This design was run with modified .lib files in place of the original ASAP7 PDK's. Gate delays, capacitances and power were changed (see the excerpt below), so these are not the results of the original ASAP7. The PDK's .lef, .gds and wire RC files are unchanged.

### config.mk
export PLATFORM = asap7
export DESIGN_NAME = add_op_fifo_flat
export DESIGN_NICKNAME = d
export VERILOG_FILES = /design/src/rtl/add_op_fifo_pkg.sv /design/src/rtl/add_op_fifo_if.sv /design/src/rtl/add_op_fifo_ram.sv /design/src/rtl/add_op_fifo.sv /design/src/flat_wrapper.sv
export SDC_FILE = /design/constraint.sdc
export NUM_CORES = 1
export LEC_CHECK = 0
export BUFFER_PORTS_ARGS = -buffer_cell BUFx4_ASAP7_75t_R
export CAP_MARGIN = 10
export CORE_ASPECT_RATIO = 0.75
export CORE_MARGIN = 0.75
export CORE_UTILIZATION = 50
export CORNER = WC
export CTS_BUF_LIST = BUFx8_ASAP7_75t_R
export DETAILED_ROUTE_END_ITERATION = 7
export GPL_TIMING_DRIVEN = 0
export PLACE_DENSITY = 0.71
export REMOVE_ABC_BUFFERS = 1
export SLEW_MARGIN = 20
export SYNTH_ARGS = -nofsm -noshare
export SYNTH_HDL_FRONTEND = slang
export SYNTH_SLANG_ARGS = --single-unit
export TNS_END_PERCENT = 100
export WC_NLDM_LIB_FILES = /design/modified/asap7sc7p5t_AO_RVT_SS_nldm_211120.lib /design/modified/asap7sc7p5t_INVBUF_RVT_SS_nldm_220122.lib /design/modified/asap7sc7p5t_OA_RVT_SS_nldm_211120.lib /design/modified/asap7sc7p5t_SIMPLE_RVT_SS_nldm_211120.lib /design/modified/asap7sc7p5t_SEQ_RVT_SS_nldm_220123.lib
### constraint.sdc
# times in ps, capacitances in fF
create_clock -name clk -period 490 [get_ports clk]
set_clock_uncertainty 15 [all_clocks]
set_input_delay 73.5 -clock clk [delete_from_list [all_inputs] [get_ports clk]]
set_output_delay 73.5 -clock clk [all_outputs]
set_load 1 [all_outputs]
### src/rtl/add_op_fifo_pkg.sv
// rtl/add_op_fifo_pkg.sv - operand-pair types shared by the adder input buffer
package add_pkg;

    localparam int DATA_W = 8;
    localparam int SUM_W  = DATA_W + 1;

    typedef struct packed {
        logic [DATA_W-1:0] a;
        logic [DATA_W-1:0] b;
    } add_op_t;

    // Reference sum of a stored pair, carry included
    function automatic logic [SUM_W-1:0] op_sum(input add_op_t op);
        return SUM_W'(op.a) + SUM_W'(op.b);
    endfunction

endpackage

### src/rtl/add_op_fifo_if.sv
// rtl/add_op_fifo_if.sv - producer/consumer handshake bundle of the operand buffer
interface add_op_fifo_if #(
    parameter int DEPTH  = 4,
    parameter int DATA_W = add_pkg::DATA_W
);
    localparam int LVL_W = $clog2(DEPTH) + 1;

    logic              in_valid;
    logic [DATA_W-1:0] in_a;
    logic [DATA_W-1:0] in_b;
    logic              in_ready;
    logic [DATA_W-1:0] ina;
    logic [DATA_W-1:0] inb;
    logic              out_valid;
    logic              out_ready;
    logic [LVL_W-1:0]  level;
    logic              full;
    logic              empty;

    modport master (
        output in_valid, in_a, in_b, out_ready,
        input  in_ready, ina, inb, out_valid, level, full, empty
    );

    modport slave (
        input  in_valid, in_a, in_b, out_ready,
        output in_ready, ina, inb, out_valid, level, full, empty
    );
endinterface

### src/rtl/add_op_fifo_ram.sv
// rtl/add_op_fifo_ram.sv - DEPTH x add_op_t storage, one write port, async read
module add_op_ram
    import add_pkg::*;
#(
    parameter int DEPTH = 4,
    localparam int PTR_W = $clog2(DEPTH)
) (
    input  logic             clk,
    input  logic             we_i,
    input  logic [PTR_W-1:0] waddr_i,
    input  add_op_t          wdata_i,
    input  logic [PTR_W-1:0] raddr_i,
    output add_op_t          rdata_o
);

    add_op_t mem_q [DEPTH];

    // Contents are deliberately left unreset; validity is tracked by the level counter
    always_ff @(posedge clk) begin
        if (we_i) begin
            mem_q[waddr_i] <= wdata_i;
        end
    end

    assign rdata_o = mem_q[raddr_i];

endmodule

### src/rtl/add_op_fifo.sv
// rtl/add_op_fifo.sv - operand-pair FIFO feeding the 8-bit adder's ina/inb inputs
module add_op_fifo
    import add_pkg::*;
#(
    parameter int DEPTH = 4
) (
    input  logic         clk,
    input  logic         rst_n,
    add_op_fifo_if.slave bus
);

    localparam int PTR_W = $clog2(DEPTH);
    localparam int LVL_W = PTR_W + 1;

    logic [PTR_W-1:0] wr_ptr_q, wr_ptr_d;
    logic [PTR_W-1:0] rd_ptr_q, rd_ptr_d;
    logic [LVL_W-1:0] level_q, level_d;

    logic    full_w, empty_w, push_w, pop_w;
    add_op_t wdata_w, rdata_w;

    // Status comes only from the registered level, so no in_valid/out_ready path reaches it
    assign full_w  = (level_q == LVL_W'(DEPTH));
    assign empty_w = (level_q == '0);
    assign push_w  = bus.in_valid  && !full_w;
    assign pop_w   = bus.out_ready && !empty_w;

    assign wdata_w.a = bus.in_a;
    assign wdata_w.b = bus.in_b;

    always_comb begin
        wr_ptr_d = wr_ptr_q;
        rd_ptr_d = rd_ptr_q;
        level_d  = level_q;
        if (push_w) begin
            wr_ptr_d = wr_ptr_q + PTR_W'(1);
        end
        if (pop_w) begin
            rd_ptr_d = rd_ptr_q + PTR_W'(1);
        end
        if (push_w && !pop_w) begin
            level_d = level_q + LVL_W'(1);
        end else if (pop_w && !push_w) begin
            level_d = level_q - LVL_W'(1);
        end
    end

    always_ff @(posedge clk or negedge rst_n) begin
        if (!rst_n) begin
            wr_ptr_q <= '0;
            rd_ptr_q <= '0;
            level_q  <= '0;
        end else begin
            wr_ptr_q <= wr_ptr_d;
            rd_ptr_q <= rd_ptr_d;
            level_q  <= level_d;
        end
    end

    add_op_ram #(
        .DEPTH (DEPTH)
    ) u_ram (
        .clk     (clk),
        .we_i    (push_w),
        .waddr_i (wr_ptr_q),
        .wdata_i (wdata_w),
        .raddr_i (rd_ptr_q),
        .rdata_o (rdata_w)
    );

    // Stale storage must never leak onto the adder inputs while empty
    assign bus.ina       = empty_w ? '0 : rdata_w.a;
    assign bus.inb       = empty_w ? '0 : rdata_w.b;
    assign bus.out_valid = !empty_w;
    assign bus.in_ready  = !full_w;
    assign bus.full      = full_w;
    assign bus.empty     = empty_w;
    assign bus.level     = level_q;

endmodule

### src/flat_wrapper.sv
// flat-port wrapper written by rule: the top's interface ports become plain ports
module add_op_fifo_flat import add_pkg::*;
#(
    parameter int DEPTH = 4
)
  (clk, rst_n, bus_in_valid, bus_in_a, bus_in_b, bus_out_ready, bus_in_ready, bus_ina, bus_inb, bus_out_valid, bus_level, bus_full, bus_empty);
  add_op_fifo_if #(.DEPTH(DEPTH)) bus_i ();
  input  logic clk;
  input  logic rst_n;
  input wire logic [$bits(bus_i.in_valid)-1:0] bus_in_valid;
  input wire logic [$bits(bus_i.in_a)-1:0] bus_in_a;
  input wire logic [$bits(bus_i.in_b)-1:0] bus_in_b;
  input wire logic [$bits(bus_i.out_ready)-1:0] bus_out_ready;
  output wire logic [$bits(bus_i.in_ready)-1:0] bus_in_ready;
  output wire logic [$bits(bus_i.ina)-1:0] bus_ina;
  output wire logic [$bits(bus_i.inb)-1:0] bus_inb;
  output wire logic [$bits(bus_i.out_valid)-1:0] bus_out_valid;
  output wire logic [$bits(bus_i.level)-1:0] bus_level;
  output wire logic [$bits(bus_i.full)-1:0] bus_full;
  output wire logic [$bits(bus_i.empty)-1:0] bus_empty;
  assign bus_i.in_valid = bus_in_valid;
  assign bus_i.in_a = bus_in_a;
  assign bus_i.in_b = bus_in_b;
  assign bus_i.out_ready = bus_out_ready;
  assign bus_in_ready = bus_i.in_ready;
  assign bus_ina = bus_i.ina;
  assign bus_inb = bus_i.inb;
  assign bus_out_valid = bus_i.out_valid;
  assign bus_level = bus_i.level;
  assign bus_full = bus_i.full;
  assign bus_empty = bus_i.empty;
  add_op_fifo #(.DEPTH(DEPTH)) u_core (.clk(clk), .rst_n(rst_n), .bus(bus_i));
endmodule
### asap7_excerpts/config.mk
# Some lines of asap7/config.mk
# A value set with ?= is a default, which the design's own settings replace.
export DONT_USE_CELLS          = *x1p*_ASAP7* *xp*_ASAP7*
export DONT_USE_CELLS          += SDF* ICG*
export IO_PLACER_H             ?= M4
export IO_PLACER_V             ?= M5
export PLACE_DENSITY ?= 0.60
export MIN_ROUTING_LAYER       ?= M2
export MIN_CLK_ROUTING_LAYER   ?= M4
export MAX_ROUTING_LAYER       ?= M7
### asap7_excerpts/tech.lef
# Some lines of asap7/lef/asap7_tech_1x_201209.lef
LAYER M1
  TYPE ROUTING ;
  DIRECTION VERTICAL ;
  PITCH 0.036 ;
  WIDTH 0.018 ;
END M1
LAYER M2
  TYPE ROUTING ;
  DIRECTION HORIZONTAL ;
  WIDTH 0.018 ;
  PITCH 0.045 0.036 ;
END M2
LAYER M3
  TYPE ROUTING ;
  DIRECTION VERTICAL ;
  PITCH 0.036 ;
  WIDTH 0.018 ;
END M3
LAYER M4
  TYPE ROUTING ;
  DIRECTION HORIZONTAL ;
  PITCH 0.048 ;
  WIDTH 0.024 ;
END M4
LAYER M5
  TYPE ROUTING ;
  DIRECTION VERTICAL ;
  PITCH 0.048 ;
  WIDTH 0.024 ;
END M5
LAYER M6
  TYPE ROUTING ;
  DIRECTION HORIZONTAL ;
  PITCH 0.064 ;
  WIDTH 0.032 ;
END M6
LAYER M7
  TYPE ROUTING ;
  DIRECTION VERTICAL ;
  PITCH 0.064 ;
  WIDTH 0.032 ;
  TYPE ROUTING ;
  DIRECTION VERTICAL ;
END M7
# Some lines of asap7/lef/asap7sc7p5t_28_R_1x_220121a.lef
SITE asap7sc7p5t
  CLASS CORE ;
  SIZE 0.054 BY 0.270 ;
END asap7sc7p5t
### asap7_excerpts/setRC.tcl
# Some lines of asap7/setRC.tcl
# kohm/um and fF/um, for estimates until the routed wires are extracted.
set_layer_rc -layer M2 -resistance 4.62311E-02 -capacitance 1.84542E-01
set_layer_rc -layer M3 -resistance 3.63251E-02 -capacitance 1.53955E-01
set_layer_rc -layer M4 -resistance 2.03083E-02 -capacitance 1.89434E-01
set_layer_rc -layer M5 -resistance 1.93005E-02 -capacitance 1.71593E-01
set_layer_rc -layer M6 -resistance 1.18619E-02 -capacitance 1.76146E-01
set_layer_rc -layer M7 -resistance 1.25311E-02 -capacitance 1.47030E-01
set_wire_rc -signal -resistance 3.23151E-02 -capacitance 1.73323E-01
set_wire_rc -clock -resistance 5.13971E-02 -capacitance 1.44549E-01
### asap7_excerpts/modified/cells.lib
/* Modified .lib (not the original ASAP7 values) */
/* Excerpt of the modified library that the flow read. It holds, for a selection of cell families,
   the type with the most total area after synthesis of run 1. Some cells of the worst setup path
   after layout of run 1 are included. Delay tables are given for some arcs of that path, cut to the
   rows and columns near its slews and loads. Where several tables fit an arc's edges, the slowest
   sets its delay; tables that set no delay on this path are left out. The other tables are samples,
   cut to their first index points. All files have the units and conditions of the first. Everything
   else is left out. */
/* /design/modified/asap7sc7p5t_AO_RVT_SS_nldm_211120.lib (modified) */
library (asap7sc7p5t_AO_RVT_SS_nldm_211120) {
  delay_model : table_lookup;
  capacitive_load_unit (1,ff);
  leakage_power_unit : "1pW";
  time_unit : "1ps";
  voltage_unit : "1V";
  nom_voltage : 0.63;
  lu_table_template (delay_template_7x7_x1) {
    variable_1 : input_net_transition;
    variable_2 : total_output_net_capacitance;
  }
  cell (AO21x1_ASAP7_75t_R) {
    area : 0.08748;
    leakage_power () {
      value : 1324.32;
    }
    pin (Y) {
      direction : output;
      function : "(A1 * A2) + (B)";
      max_capacitance : 46.08;
      timing () {
        related_pin : "A1";
        timing_sense : positive_unate;
        timing_type : combinational;
        cell_rise (delay_template_7x7_x1) {
          index_1 ("5, 10, 20");
          index_2 ("0.72, 1.44");
          values ( \
            "31.1536, 37.7829", \
            "32.7478, 39.381", \
            "35.8313, 42.4212" \
          );
        }
      }
    }
    pin (A1) {
      direction : input;
      capacitance : 0.391025;
      rise_capacitance : 0.391025;
      fall_capacitance : 0.385366;
    }
    pin (A2) {
      direction : input;
      capacitance : 0.401472;
      rise_capacitance : 0.401291;
      fall_capacitance : 0.401472;
    }
    pin (B) {
      direction : input;
      capacitance : 0.402147;
      rise_capacitance : 0.399259;
      fall_capacitance : 0.402147;
    }
  }
}
/* /design/modified/asap7sc7p5t_INVBUF_RVT_SS_nldm_220122.lib (modified) */
library (asap7sc7p5t_INVBUF_RVT_SS_nldm_211120) {
  lu_table_template (delay_template_7x7_x1) {
    variable_1 : input_net_transition;
    variable_2 : total_output_net_capacitance;
  }
  cell (BUFx12f_ASAP7_75t_R) {
    area : 0.26244;
    pin (Y) {
      direction : output;
      function : "A";
      max_capacitance : 368.64;
      timing () {
        related_pin : "A";
        timing_sense : positive_unate;
        timing_type : combinational;
        cell_rise (delay_template_7x7_x1) {
          index_1 ("20, 40, 80, 160");
          index_2 ("5.76, 11.52, 23.04, 46.08");
          values ( \
            "24.8709, 28.5492, 35.0919, 47.3265", \
            "30.973, 34.6853, 41.1869, 53.5213", \
            "39.5862, 43.4091, 50.1005, 62.4854", \
            "51.6562, 55.8001, 62.6946, 75.1231" \
          );
        }
      }
    }
    pin (A) {
      direction : input;
      capacitance : 1.93645;
      rise_capacitance : 1.93645;
      fall_capacitance : 1.93559;
    }
  }
  cell (BUFx2_ASAP7_75t_R) {
    area : 0.0729;
    leakage_power () {
      value : 1338.99;
    }
    pin (Y) {
      direction : output;
      function : "A";
      max_capacitance : 92.16;
    }
    pin (A) {
      direction : input;
      capacitance : 0.450785;
      rise_capacitance : 0.450785;
      fall_capacitance : 0.450674;
    }
  }
  cell (BUFx4_ASAP7_75t_R) {
    area : 0.10206;
    pin (Y) {
      direction : output;
      function : "A";
      max_capacitance : 184.32;
      timing () {
        related_pin : "A";
        timing_sense : positive_unate;
        timing_type : combinational;
        cell_fall (delay_template_7x7_x1) {
          index_1 ("10, 20, 40");
          index_2 ("2.88, 5.76, 11.52");
          values ( \
            "38.8683, 44.0851, 52.5213", \
            "42.1576, 47.3838, 55.8361", \
            "49.1763, 54.3471, 62.7972" \
          );
        }
      }
    }
    pin (A) {
      direction : input;
      capacitance : 0.455133;
      rise_capacitance : 0.455133;
      fall_capacitance : 0.454465;
    }
  }
  cell (INVx1_ASAP7_75t_R) {
    area : 0.04374;
    leakage_power () {
      value : 495.011;
    }
    pin (Y) {
      direction : output;
      function : "!A";
      max_capacitance : 46.08;
      timing () {
        related_pin : "A";
        timing_sense : negative_unate;
        timing_type : combinational;
        cell_rise (delay_template_7x7_x1) {
          index_1 ("5, 10");
          index_2 ("0.72, 1.44, 2.88");
          values ( \
            "14.3079, 21.0576, 34.3853", \
            "16.8559, 23.6521, 36.9952" \
          );
        }
      }
    }
    pin (A) {
      direction : input;
      capacitance : 0.509314;
      rise_capacitance : 0.509314;
      fall_capacitance : 0.508739;
    }
  }
}
/* /design/modified/asap7sc7p5t_OA_RVT_SS_nldm_211120.lib (modified) */
library (asap7sc7p5t_OA_RVT_SS_nldm_211120) {
  lu_table_template (delay_template_7x7_x1) {
    variable_1 : input_net_transition;
    variable_2 : total_output_net_capacitance;
  }
  power_lut_template (power_template_7x7_x1) {
    variable_1 : input_transition_time;
    variable_2 : total_output_net_capacitance;
  }
  cell (OA211x2_ASAP7_75t_R) {
    area : 0.11664;
    pin (Y) {
      direction : output;
      function : "(A1 * B * C) + (A2 * B * C)";
      max_capacitance : 92.16;
      timing () {
        related_pin : "B";
        timing_sense : positive_unate;
        timing_type : combinational;
        when : "(A1 * A2 * C)";
        cell_fall (delay_template_7x7_x1) {
          index_1 ("5, 10");
          index_2 ("1.44, 2.88");
          values ( \
            "70.0583, 78.3149", \
            "72.3106, 80.5903" \
          );
        }
      }
    }
    pin (A1) {
      direction : input;
      capacitance : 0.452518;
      rise_capacitance : 0.450054;
      fall_capacitance : 0.452518;
    }
    pin (A2) {
      direction : input;
      capacitance : 0.481403;
      rise_capacitance : 0.481403;
      fall_capacitance : 0.480953;
    }
    pin (B) {
      direction : input;
      capacitance : 0.364942;
      rise_capacitance : 0.364942;
      fall_capacitance : 0.359935;
    }
    pin (C) {
      direction : input;
      capacitance : 0.375156;
      rise_capacitance : 0.375156;
      fall_capacitance : 0.368269;
    }
  }
  cell (OA21x2_ASAP7_75t_R) {
    area : 0.10206;
    leakage_power () {
      value : 1796.89;
    }
    pin (Y) {
      direction : output;
      function : "(A1 * B) + (A2 * B)";
      max_capacitance : 92.16;
      timing () {
        related_pin : "A2";
        timing_sense : positive_unate;
        timing_type : combinational;
        cell_fall (delay_template_7x7_x1) {
          index_1 ("20, 40, 80");
          index_2 ("1.44, 2.88");
          values ( \
            "53.5288, 60.5767", \
            "61.7774, 68.79", \
            "75.5832, 82.8593" \
          );
        }
      }
      internal_power () {
        related_pin : "B";
        when : "(!A1 * A2)";
        rise_power (power_template_7x7_x1) {
          index_1 ("5, 10, 20");
          index_2 ("1.44, 2.88");
          values ( \
            "0.134901, 0.140827", \
            "0.133013, 0.138731", \
            "0.129826, 0.135003" \
          );
        }
      }
    }
    pin (A1) {
      direction : input;
      capacitance : 0.513005;
      rise_capacitance : 0.508331;
      fall_capacitance : 0.513005;
    }
    pin (A2) {
      direction : input;
      capacitance : 0.542924;
      rise_capacitance : 0.542924;
      fall_capacitance : 0.542145;
    }
    pin (B) {
      direction : input;
      capacitance : 0.531608;
      rise_capacitance : 0.531608;
      fall_capacitance : 0.525547;
    }
  }
}
/* /design/modified/asap7sc7p5t_SIMPLE_RVT_SS_nldm_211120.lib (modified) */
library (asap7sc7p5t_SIMPLE_RVT_SS_nldm_211120) {
  lu_table_template (delay_template_7x7_x1) {
    variable_1 : input_net_transition;
    variable_2 : total_output_net_capacitance;
  }
  power_lut_template (power_template_7x7_x1) {
    variable_1 : input_transition_time;
    variable_2 : total_output_net_capacitance;
  }
  cell (AND4x1_ASAP7_75t_R) {
    area : 0.10206;
    leakage_power () {
      value : 1065.22;
    }
    pin (Y) {
      direction : output;
      function : "(A * B * C * D)";
      max_capacitance : 46.08;
      timing () {
        related_pin : "A";
        timing_sense : positive_unate;
        timing_type : combinational;
        cell_rise (delay_template_7x7_x1) {
          index_1 ("5, 10");
          index_2 ("0.72, 1.44, 2.88");
          values ( \
            "45.8438, 53.4657, 66.4", \
            "47.0588, 54.6536, 67.4913" \
          );
        }
      }
    }
    pin (A) {
      direction : input;
      capacitance : 0.414796;
      rise_capacitance : 0.414302;
      fall_capacitance : 0.414796;
    }
    pin (B) {
      direction : input;
      capacitance : 0.383206;
      rise_capacitance : 0.383206;
      fall_capacitance : 0.376599;
    }
    pin (C) {
      direction : input;
      capacitance : 0.380482;
      rise_capacitance : 0.380482;
      fall_capacitance : 0.372726;
    }
    pin (D) {
      direction : input;
      capacitance : 0.394861;
      rise_capacitance : 0.394861;
      fall_capacitance : 0.386101;
    }
  }
  cell (NAND2x1_ASAP7_75t_R) {
    area : 0.08748;
    leakage_power () {
      value : 877.114;
    }
    pin (Y) {
      direction : output;
      function : "(!A) + (!B)";
      max_capacitance : 46.08;
      timing () {
        related_pin : "B";
        timing_sense : negative_unate;
        timing_type : combinational;
        cell_fall (delay_template_7x7_x1) {
          index_1 ("5, 10, 20");
          index_2 ("0.72, 1.44");
          values ( \
            "6.7864, 9.22125", \
            "8.02192, 10.4368", \
            "10.2392, 12.9909" \
          );
        }
      }
      internal_power () {
        related_pin : "B";
        rise_power (power_template_7x7_x1) {
          index_1 ("5, 10");
          index_2 ("0.72, 1.44, 2.88");
          values ( \
            "0.151737, 0.156483, 0.159936", \
            "0.145505, 0.151448, 0.155564" \
          );
        }
      }
    }
    pin (A) {
      direction : input;
      capacitance : 0.795413;
      rise_capacitance : 0.795413;
      fall_capacitance : 0.767481;
    }
    pin (B) {
      direction : input;
      capacitance : 0.795022;
      rise_capacitance : 0.794943;
      fall_capacitance : 0.795022;
    }
  }
  cell (NOR2x1_ASAP7_75t_R) {
    area : 0.08748;
    leakage_power () {
      value : 568.063;
    }
    pin (Y) {
      direction : output;
      function : "(!A * !B)";
      max_capacitance : 46.08;
      timing () {
        related_pin : "A";
        timing_sense : negative_unate;
        timing_type : combinational;
        cell_rise (delay_template_7x7_x1) {
          index_1 ("5, 10");
          index_2 ("0.72, 1.44, 2.88");
          values ( \
            "15.3392, 20.4543, 30.5729", \
            "17.1345, 22.2875, 32.4477" \
          );
        }
      }
    }
    pin (A) {
      direction : input;
      capacitance : 0.761566;
      rise_capacitance : 0.739605;
      fall_capacitance : 0.761566;
    }
    pin (B) {
      direction : input;
      capacitance : 0.77408;
      rise_capacitance : 0.77408;
      fall_capacitance : 0.772684;
    }
  }
  cell (OR4x1_ASAP7_75t_R) {
    area : 0.10206;
    leakage_power () {
      value : 464.828;
    }
    pin (Y) {
      direction : output;
      function : "(A) + (B) + (C) + (D)";
      max_capacitance : 46.08;
      timing () {
        related_pin : "A";
        timing_sense : positive_unate;
        timing_type : combinational;
        cell_rise (delay_template_7x7_x1) {
          index_1 ("5, 10, 20");
          index_2 ("0.72, 1.44, 2.88");
          values ( \
            "14.3066, 17.9281, 24.8662", \
            "15.6973, 19.3195, 26.2955", \
            "18.3214, 21.9511, 28.8464" \
          );
        }
      }
    }
    pin (A) {
      direction : input;
      capacitance : 0.509669;
      rise_capacitance : 0.509669;
      fall_capacitance : 0.507076;
    }
    pin (B) {
      direction : input;
      capacitance : 0.46909;
      rise_capacitance : 0.463203;
      fall_capacitance : 0.46909;
    }
    pin (C) {
      direction : input;
      capacitance : 0.465385;
      rise_capacitance : 0.458111;
      fall_capacitance : 0.465385;
    }
    pin (D) {
      direction : input;
      capacitance : 0.48295;
      rise_capacitance : 0.474068;
      fall_capacitance : 0.48295;
    }
  }
  cell (TIEHIx1_ASAP7_75t_R) {
    area : 0.04374;
    leakage_power () {
      value : 0.654542;
    }
    pin (H) {
      direction : output;
      function : "1";
    }
  }
  cell (XNOR2x2_ASAP7_75t_R) {
    area : 0.16038;
    leakage_power () {
      value : 2263.17;
    }
    pin (Y) {
      direction : output;
      function : "(A * B) + (!A * !B)";
      max_capacitance : 92.16;
      timing () {
        related_pin : "A";
        timing_sense : positive_unate;
        timing_type : combinational;
        when : "B";
        cell_rise (delay_template_7x7_x1) {
          index_1 ("5, 10, 20");
          index_2 ("1.44, 2.88, 5.76");
          values ( \
            "33.1927, 39.3184, 49.9026", \
            "34.5702, 40.6981, 51.2833", \
            "37.2852, 43.4018, 53.9903" \
          );
        }
      }
    }
    pin (A) {
      direction : input;
      capacitance : 0.739797;
      rise_capacitance : 0.739129;
      fall_capacitance : 0.739797;
    }
    pin (B) {
      direction : input;
      capacitance : 0.704209;
      rise_capacitance : 0.704209;
      fall_capacitance : 0.634391;
    }
  }
}
/* /design/modified/asap7sc7p5t_SEQ_RVT_SS_nldm_220123.lib (modified) */
library (asap7sc7p5t_SEQ_RVT_SS_nldm_220123) {
  lu_table_template (delay_template_7x7) {
    variable_1 : input_net_transition;
    variable_2 : total_output_net_capacitance;
  }
  power_lut_template (passive_power_template_7x1) {
    variable_1 : input_transition_time;
  }
  cell (DFFASRHQNx1_ASAP7_75t_R) {
    area : 0.37908;
    pin (QN) {
      direction : output;
      function : "IQN";
      max_capacitance : 46.08;
      timing () {
        related_pin : "CLK";
        timing_sense : non_unate;
        timing_type : rising_edge;
        cell_rise (delay_template_7x7) {
          index_1 ("5, 10, 20, 40");
          index_2 ("2.88, 5.76");
          values ( \
            "71.7981, 88.3109", \
            "73.1691, 89.6813", \
            "75.9277, 92.4401", \
            "81.0478, 97.566" \
          );
        }
      }
    }
    pin (CLK) {
      direction : input;
      capacitance : 0.416623;
      rise_capacitance : 0.416623;
      fall_capacitance : 0.41606;
    }
    pin (D) {
      direction : input;
      capacitance : 0.506699;
      rise_capacitance : 0.506699;
      fall_capacitance : 0.500825;
    }
    pin (RESETN) {
      direction : input;
      capacitance : 0.675864;
      rise_capacitance : 0.675864;
      fall_capacitance : 0.673023;
    }
    pin (SETN) {
      direction : input;
      capacitance : 0.985354;
      rise_capacitance : 0.985354;
      fall_capacitance : 0.984864;
    }
    ff (IQN,IQNN) {
      clear : "!SETN";
      clocked_on : "CLK";
      next_state : "!D";
      preset : "!RESETN";
    }
  }
  cell (DFFHQNx1_ASAP7_75t_R) {
    area : 0.2916;
    leakage_power () {
      value : 2676;
    }
    pin (QN) {
      direction : output;
      function : "IQN";
      max_capacitance : 46.08;
    }
    pin (CLK) {
      direction : input;
      capacitance : 0.428772;
      rise_capacitance : 0.428704;
      fall_capacitance : 0.428772;
      internal_power () {
        when : "(!D * !QN)";
        fall_power (passive_power_template_7x1) {
          index_1 ("5, 10");
          values ( \
            "0.270781, 0.269519" \
          );
        }
      }
    }
    pin (D) {
      direction : input;
      capacitance : 0.503737;
      rise_capacitance : 0.503737;
      fall_capacitance : 0.497911;
    }
    ff (IQN,IQNN) {
      clocked_on : "CLK";
      next_state : "!D";
    }
  }
}
(results with the modified .lib)
Cells and area after synthesis of run 1, for the excerpt's cell types
Instances and area
  DFFHQNx1: number 64, area of all instances 18.662 um^2
  OA21x2: number 50, area of all instances 5.103 um^2
  NAND2x1: number 50, area of all instances 4.374 um^2
  BUFx2: number 59, area of all instances 4.301 um^2
  OA211x2: number 33, area of all instances 3.849 um^2
  AND4x1: number 32, area of all instances 3.266 um^2
  AO21x1: number 32, area of all instances 2.799 um^2
  DFFASRHQNx1: number 7, area of all instances 2.654 um^2
  INVx1: number 56, area of all instances 2.449 um^2
  OR4x1: number 16, area of all instances 1.633 um^2
  XNOR2x2: number 4, area of all instances 0.642 um^2
  NOR2x1: number 2, area of all instances 0.175 um^2
  TIEHIx1: number 1, area of all instances 0.044 um^2
  types not in the excerpt (12): number 32, area of all instances 3.805 um^2
  total: number 438, area of all instances 53.756 um^2

Slew, load and delay along the final worst setup path of run 1
Loads are pin plus wire capacitance. Wire resistance can move a delay away from a plain table lookup.
Start of the path
  path type: register -> output
  clock arrival at the launching flip-flop: 67.7 ps
Arcs
  DFFASRHQNx1: arc CLK->QN, edges rise->rise, wire delay to the input 0.0 ps, slew at the input 19.7 ps, load capacitance 3.38 fF, cell delay 78.5 ps
  BUFx12f: arc A->Y, edges rise->rise, wire delay to the input 0.4 ps, slew at the input 52.1 ps, load capacitance 12.33 fF, cell delay 35.5 ps
  BUFx12f: arc A->Y, edges rise->rise, wire delay to the input 6.3 ps, slew at the input 30.0 ps, load capacitance 9.26 fF, cell delay 29.4 ps
  NAND2x1: arc B->Y, edges rise->fall, wire delay to the input 2.2 ps, slew at the input 19.6 ps, load capacitance 0.45 fF, cell delay 9.1 ps
  OA211x2: arc B->Y, edges fall->fall, wire delay to the input 0.0 ps, slew at the input 8.8 ps, load capacitance 0.63 fF, cell delay 67.1 ps
  OA21x2: arc A2->Y, edges fall->fall, wire delay to the input 0.0 ps, slew at the input 26.8 ps, load capacitance 0.68 fF, cell delay 52.6 ps
  BUFx4: arc A->Y, edges fall->fall, wire delay to the input 0.1 ps, slew at the input 18.6 ps, load capacitance 1.20 fF, cell delay 38.6 ps
End of the path
  data arrival time: 387.8 ps
  required time: 401.5 ps
  setup slack: 13.7 ps

(results with the modified .lib)
==> run_results.csv, run 1 <==
group,metric,value,unit
outcome,run_status,"completed",
timing,rsz0062_at_grt,"yes",
placement,placed_area,56.5,um^2
setup_path,crit_arrival,388,ps
timing,finalCritPeriodShare,0.972,
route,wl_m3,530,um
die,start_util,0.506,
placement,dp_cells,495,
layout,areaGrowthSynthToFinish,12.5,%
route,drt-m2-wl,442,um
synthesis,async_flop_share,0.0986,
clock_network,cts_tree,"built",
synthesis,synthTopCellsByCount,"64 x DFFHQNx1, 59 x BUFx2, 56 x INVx1",
pwr,powerDensity,11100,nW/um^2
setup_path,crit_end,"bus_ina[6]",
route,drc_errors,0,
setup_path,worst_setup_path_start_kind,"register",
global_route,grt_pass1_vias,3539,
route,drt_iter0_markers,99,
setup_path,critPathMaxFanout,12,
timing,hold_viol,0,
layout,final_nets,470,
setup_path,worstPathRequired,402,ps
synthesis,synth.top_cells.by_area,"DFFHQNx1 35%, OA21x2 9.5%, NAND2x1 8.1%",
route,wl_m4,95,um
clock_network,cts_max_path_buffers,2,
die,fp-row-count,33,
synthesis,yosys_register_bits,71,
timing,timing.slew.headroom,0.506,
layout,fin_cells,520,
setup_path,reg2reg_from,"u_core.wr_ptr_q[0]",
setup_path,crit_path_cell_trace,"BUFx12f > BUFx12f > NAND2x1 > OA211x2 > OA21x2 > BUFx4",
layout,n_fill_cell,564,
timing,slew_violations,0,
global_route,grt-ovfl-total,0,
layout,fin_area,60.5,um^2
die,die_y,10.5,um
die,die_area,141,um^2
timing,max_freq,2100,MHz
die,chipWidth,13.5,um
setup_path,critPathLaunch,"u_core.rd_ptr_q[0]",
setup_path,worst-path-buf-inv,3,
setup_path,max_stage_delay,79,ps
route,wl,1.09,mm
clock_network,cts.root.buffer_cell,"BUFx8",
flow_run,cap_violations,0,
die,io-pin-count,43,
synthesis,yosysMostFrequentCell,"DFFHQNx1",
route,vias_per_cell,7.33,
min_path,hold_path_class,"in2async",
synthesis,synth_top_area_cell,"DFFHQNx1",
setup_path,r2r_slack,22,ps
clock_network,clock_latency,68,ps
setup_path,critical_path_class,"reg2out",
timing,setup_violations,0,
clock_network,h-tree-depth,3,
route,vias,3812,
synthesis,synth_cell_types,25,
route,antenna_left,0,
setup_path,crit_cells,6,
placement,gp_congestion,0.537,
setup_path,timing.critical_path.max_delay_family,"compound AO/OA/AOI/OAI gates",
layout,seq_area,21.3,um^2
timing,worst_pin_slew,158,ps
pwr,ir_drop,0.00272,V
layout,antenna_cells,0,
synthesis,netlist_area,53.8,um^2
placement,post-dp-hpwl,657,um
clock_network,clk_pin_slew_worst_paths,20,ps
synthesis,syn_avg_cell_area,0.123,um^2
synthesis,synth_ff_type,"DFFHQNx1",
setup_path,reg2reg_depth,5,
setup_path,path_common_cell,"BUFx12f",
synthesis,synth_top_area_frac,0.347,
setup_path,r2r_end,"u_core.u_ram.mem_q[3][2]",
pwr,p_leak,535,nW
setup_path,crit_slowest_cell,"DFFASRHQNx1",
setup_path,cp-end-kind,"primary output",
synthesis,synthCells,438,
clock_network,cts_sinks,71,
placement,io_buffers,42,
global_route,grt_first_pass_wirelength,1.75,mm
global_route,track_usage,0.0990,
synthesis,seq_area_frac_synth,0.397,
route,wire_per_inst,2.10,um
layout,multi_input_area,24.6,um^2
layout,layout-drive-gt1-share,0.383,
route,first_pass_iters,4,
synthesis,yosys_warnings,1,
clock_network,cts_made_buffers,9,
die,core_area,106,um^2
timing,period_minus_slack,476,ps
global_route,grt_max_degree,21,
-- worst register-to-register path, stage delays in order (launching register included) --
cell	delay [ps]
DFFASRHQNx1	109
BUFx6f	51
BUFx6f	35
INVx2	74
AND3x4	102
OA21x2	66
-- worst min path at each step --
stage / start / end / slack [ps] / depth (start not counted)
after global placement: u_core.u_ram.mem_q[1][3] / u_core.u_ram.mem_q[1][3] / 48 / 1
final: rst_n / u_core.bus.level[0] / 18 / 2
after floorplan: rst_n / u_core.bus.level[0] / 38 / 0
after detailed placement: u_core.u_ram.mem_q[1][3] / u_core.u_ram.mem_q[1][3] / 49 / 1
after CTS: rst_n / u_core.bus.level[0] / 17 / 2
after global routing: rst_n / u_core.bus.level[0] / 15 / 2
-- through the flow --
stage | setup TNS, ps | utilization | setup slack, ps | power, W | hold WS (ps)
after global routing | -0.160 | 0.569 | -0.160 | 0.000702 | 14.8
after floorplan | -1796 | - | -63.5 | 0.000466 | 37.6
after detailed placement | -3854 | 0.532 | -138 | 0.000568 | 48.6
after CTS | 0 | 0.563 | 1.23 | 0.000662 | 17.0
after global placement | -9008 | 0.515 | -217 | 0.000553 | 47.9
final | 0 | 0.569 | 13.7 | 0.000668 | 18.0
-- state kept, by name (all words and copies together) (netlist names) --
register            flops
u_core.wr_ptr_q         2
u_core.bus.level        3
u_core.rd_ptr_q         2
u_core.u_ram.mem_q     64
-- logic make-up after synthesis --
group / count (synthesis) / synth area share
buf+inv: 128 / 0.154
simple gates: 114 / 0.201
other cells: 1 / 0.000814
compound gates: 120 / 0.236
flops: 71 / 0.397
xor+xnor: 4 / 0.0119
-- routing by layer --
layer,up-vias,global-route usage,share of wire
M1,1471,-,-
M2,2100,0.229,0.41
M3,207,0.200,0.49
M4,34,0.0326,0.087
M5,0,0.0213,0.021
M6,0,0,0
M7,-,0,0
-- cell type report --
class / instances / area share
Sequential cell: 71 / 0.352
Timing Repair Buffer: 62 / 0.124
Clock buffer: 9 / 0.0260
Timing Repair inverter: 1 / 0.00121
Inverter: 59 / 0.0477
Clock inverter: 6 / 0.00506
Tap cell: 66 / 0.0318
Multi-Input combinational cell: 239 / 0.407
Tie cell: 7 / 0.00506
-- report_power, final --
group	leakage (nW)	total [W]	internal, W	switching (W)
sequential	184	0.000198	0.000154	0.0000440
clock	23.3	0.0000773	0.0000330	0.0000443
combinational	327	0.000393	0.000213	0.000180
-- cells in the final DEF, fill, tap and decap left out --
master	synthesis	routed
INVx8	1	1
OR3x1	6	6
BUFx4	0	39
DFFHQNx1	64	64
AO21x1	32	32
NAND3x1	2	1
NOR2x1	2	2
OA211x2	33	33
BUFx4f	0	4
BUFx12f	0	5
INVx1	56	57
AND3x4	0	1
INVx5	0	1
OA31x2	1	2
AND2x2	1	1
NAND3x2	0	1
INVx3	0	2
BUFx8	0	9
OA21x2	50	50
AOI21x1	2	2
XNOR2x2	4	4
INVx2	0	3
BUFx3	5	4
NAND2x1	50	50
AND3x1	5	4
TIEHIx1	1	7
BUFx2	59	1
INVx4	1	1
OR4x1	16	16
DFFASRHQNx1	7	7
AO31x2	2	2
BUFx6f	5	9
INVx6	1	1
AND4x1	32	32
-- repair_timing --
item / in CTS / in global routing
setup endpoints to repair: 34 / 16
gates resized for setup: 10 / 9
hold buffers: 1 / 0
cloned: 2 / 1
pin swaps: 1 / 0
setup buffers: 4 / 3
hold endpoints to repair: 7 / 0
(Power assumes the default switching activity.)
==> inputs of run 2 (changes only) <==
Settings changed: PLACE_DENSITY 0.71 to 0.72.
(results with the modified .lib)
==> run_results.csv, run 2 (synthesis gave the netlist of run 1 again) <==
group,metric,value,unit
timing,finalCritPeriodShare,0.981,
pwr,ir_drop,0.00334,V
global_route,grt_pass1_vias,3412,
route,wire_per_inst,2.07,um
clock_network,cts_made_buffers,9,
clock_network,h-tree-depth,3,
placement,post-dp-hpwl,642,um
global_route,grt-ovfl-total,0,
layout,antenna_cells,0,
timing,worst_pin_slew,153,ps
layout,seq_area,21.3,um^2
die,start_util,0.506,
route,vias,3829,
layout,fin_area,61.7,um^2
timing,slew_violations,0,
global_route,track_usage,0.0963,
layout,top_register,"u_core.u_ram.mem_q",
placement,io_buffers,42,
layout,largest_reg_flops,64,
layout,n_fill_cell,538,
timing,period_minus_slack,481,ps
clock_network,clock_latency,69,ps
setup_path,critPathLaunch,"u_core.rd_ptr_q[0]",
die,core_area,106,um^2
clock_network,cts_tree,"built",
die,die_area,141,um^2
timing,holdWs,16.6,ps
setup_path,crit_arrival,392,ps
timing,max_freq,2080,MHz
min_path,hold_path_class,"in2async",
setup_path,critical_path_class,"reg2out",
layout,final_common_cell,"DFFHQNx1",
global_route,grt_first_pass_wirelength,1.70,mm
layout,fin_cells,526,
timing,rsz0062_at_grt,"yes",
setup_path,crit_end,"bus_ina[3]",
placement,placed_area,56.4,um^2
setup_path,r2r_slack,27,ps
pwr,p_leak,554,nW
layout,areaGrowthSynthToFinish,14.8,%
setup_path,cp-end-kind,"primary output",
timing,finalSetupTns,0,ps
setup_path,r2r_end,"u_core.u_ram.mem_q[3][15]",
die,chipWidth,13.5,um
route,first_pass_iters,4,
timing,timing.slew.headroom,0.521,
route,wl,1.09,mm
timing,hold_viol,0,
outcome,run_status,"completed",
layout,layout-drive-gt1-share,0.402,
clock_network,cts_sinks,71,
global_route,grt_max_degree,21,
pwr,powerDensity,11200,nW/um^2
placement,dp_cells,494,
route,vias_per_cell,7.28,
layout,fin_util,0.580,
timing,setup_violations,0,
clock_network,clk_pin_slew_worst_paths,22,ps
route,drt_iter0_markers,105,
setup_path,critPathMaxFanout,7,
route,antenna_left,0,
setup_path,reg2reg_from,"u_core.bus.level[0]",
placement,gp_congestion,0.539,
setup_path,reg2reg_depth,4,
layout,multi_input_area,24.7,um^2
flow_run,cap_violations,0,
die,die_y,10.5,um
setup_path,worstPathRequired,402,ps
die,fp-row-count,33,
route,drc_errors,0,
clock_network,cts.root.buffer_cell,"BUFx8",
layout,layout_common_cells,"64 x DFFHQNx1, 54 x INVx1, 50 x OA21x2",
layout,final_nets,475,
die,io-pin-count,43,
clock_network,cts_max_path_buffers,2,
setup_path,worst_setup_path_start_kind,"register",
run 2: cell types whose count changed in the layout (fill, tap and decap cells not counted), sizes merged:
| cell | delta |
|---|---|
| BUF | +6 |
run 2: through the flow:
stage / worst slack [ps] / power, W
6_report: 9.18 / 0.000690
5_1_grt: -3.49 / 0.000721
4_1_cts: 2.88 / 0.000669
3_5_place_dp: -131 / 0.000566
3_3_place_gp: -219 / 0.000552
2_1_floorplan: -63.5 / 0.000466
run 2: worst min path at each step:
stage,depth (start not counted),endpoint
2_1_floorplan,0,u_core.bus.level[0]
3_5_place_dp,1,u_core.u_ram.mem_q[1][3]
5_1_grt,2,u_core.bus.level[1]
4_1_cts,2,u_core.bus.level[1]
6_report,2,u_core.bus.level[1]
3_3_place_gp,1,u_core.u_ram.mem_q[1][3]
run 2: worst max-delay path, cell delays in order, from the launching register on:
cell and delay, ps:
DFFASRHQNx1 72, BUFx3 35, BUFx12f 27, BUFx12f 25
NAND2x1 10, OA211x2 71, OA21x2 55, BUFx6f 26
run 2: layer usage:
| layer | wire length, um | vias up | global-route usage |
|---|---|---|---|
| M2 | 442 | 2096 | 0.230 |
| M4 | 92 | 34 | 0.0280 |
| M7 | 0 | - | 0 |
| M5 | 18 | 0 | 0.0189 |
| M1 | - | 1482 | - |
| M3 | 535 | 217 | 0.192 |
| M6 | 0 | 0 | 0 |
run 2: layout make-up:
type / instances / area share
multi-input combinational: 239 / 0.401
sequential: 71 / 0.346
timing repair buffer: 68 / 0.138
inverter: 59 / 0.0466
tap: 66 / 0.0312
clock buffer: 9 / 0.0255
clock inverter: 7 / 0.00733
tie: 7 / 0.00496
run 2: timing repair:
item / in CTS / in global routing
gates cloned: 2 / 1
setup buffers: 8 / 5
gates resized for setup: 11 / 24
hold endpoints to repair: 7 / 0
pin swaps: 1 / 22
endpoints found under the setup margin: 34 / 12
hold buffers: 1 / 0
run 2: report_power, final:
part	internal, W	switching (W)
Combinational	0.000225	0.000185
Sequential	0.000154	0.0000450
Clock	0.0000338	0.0000473
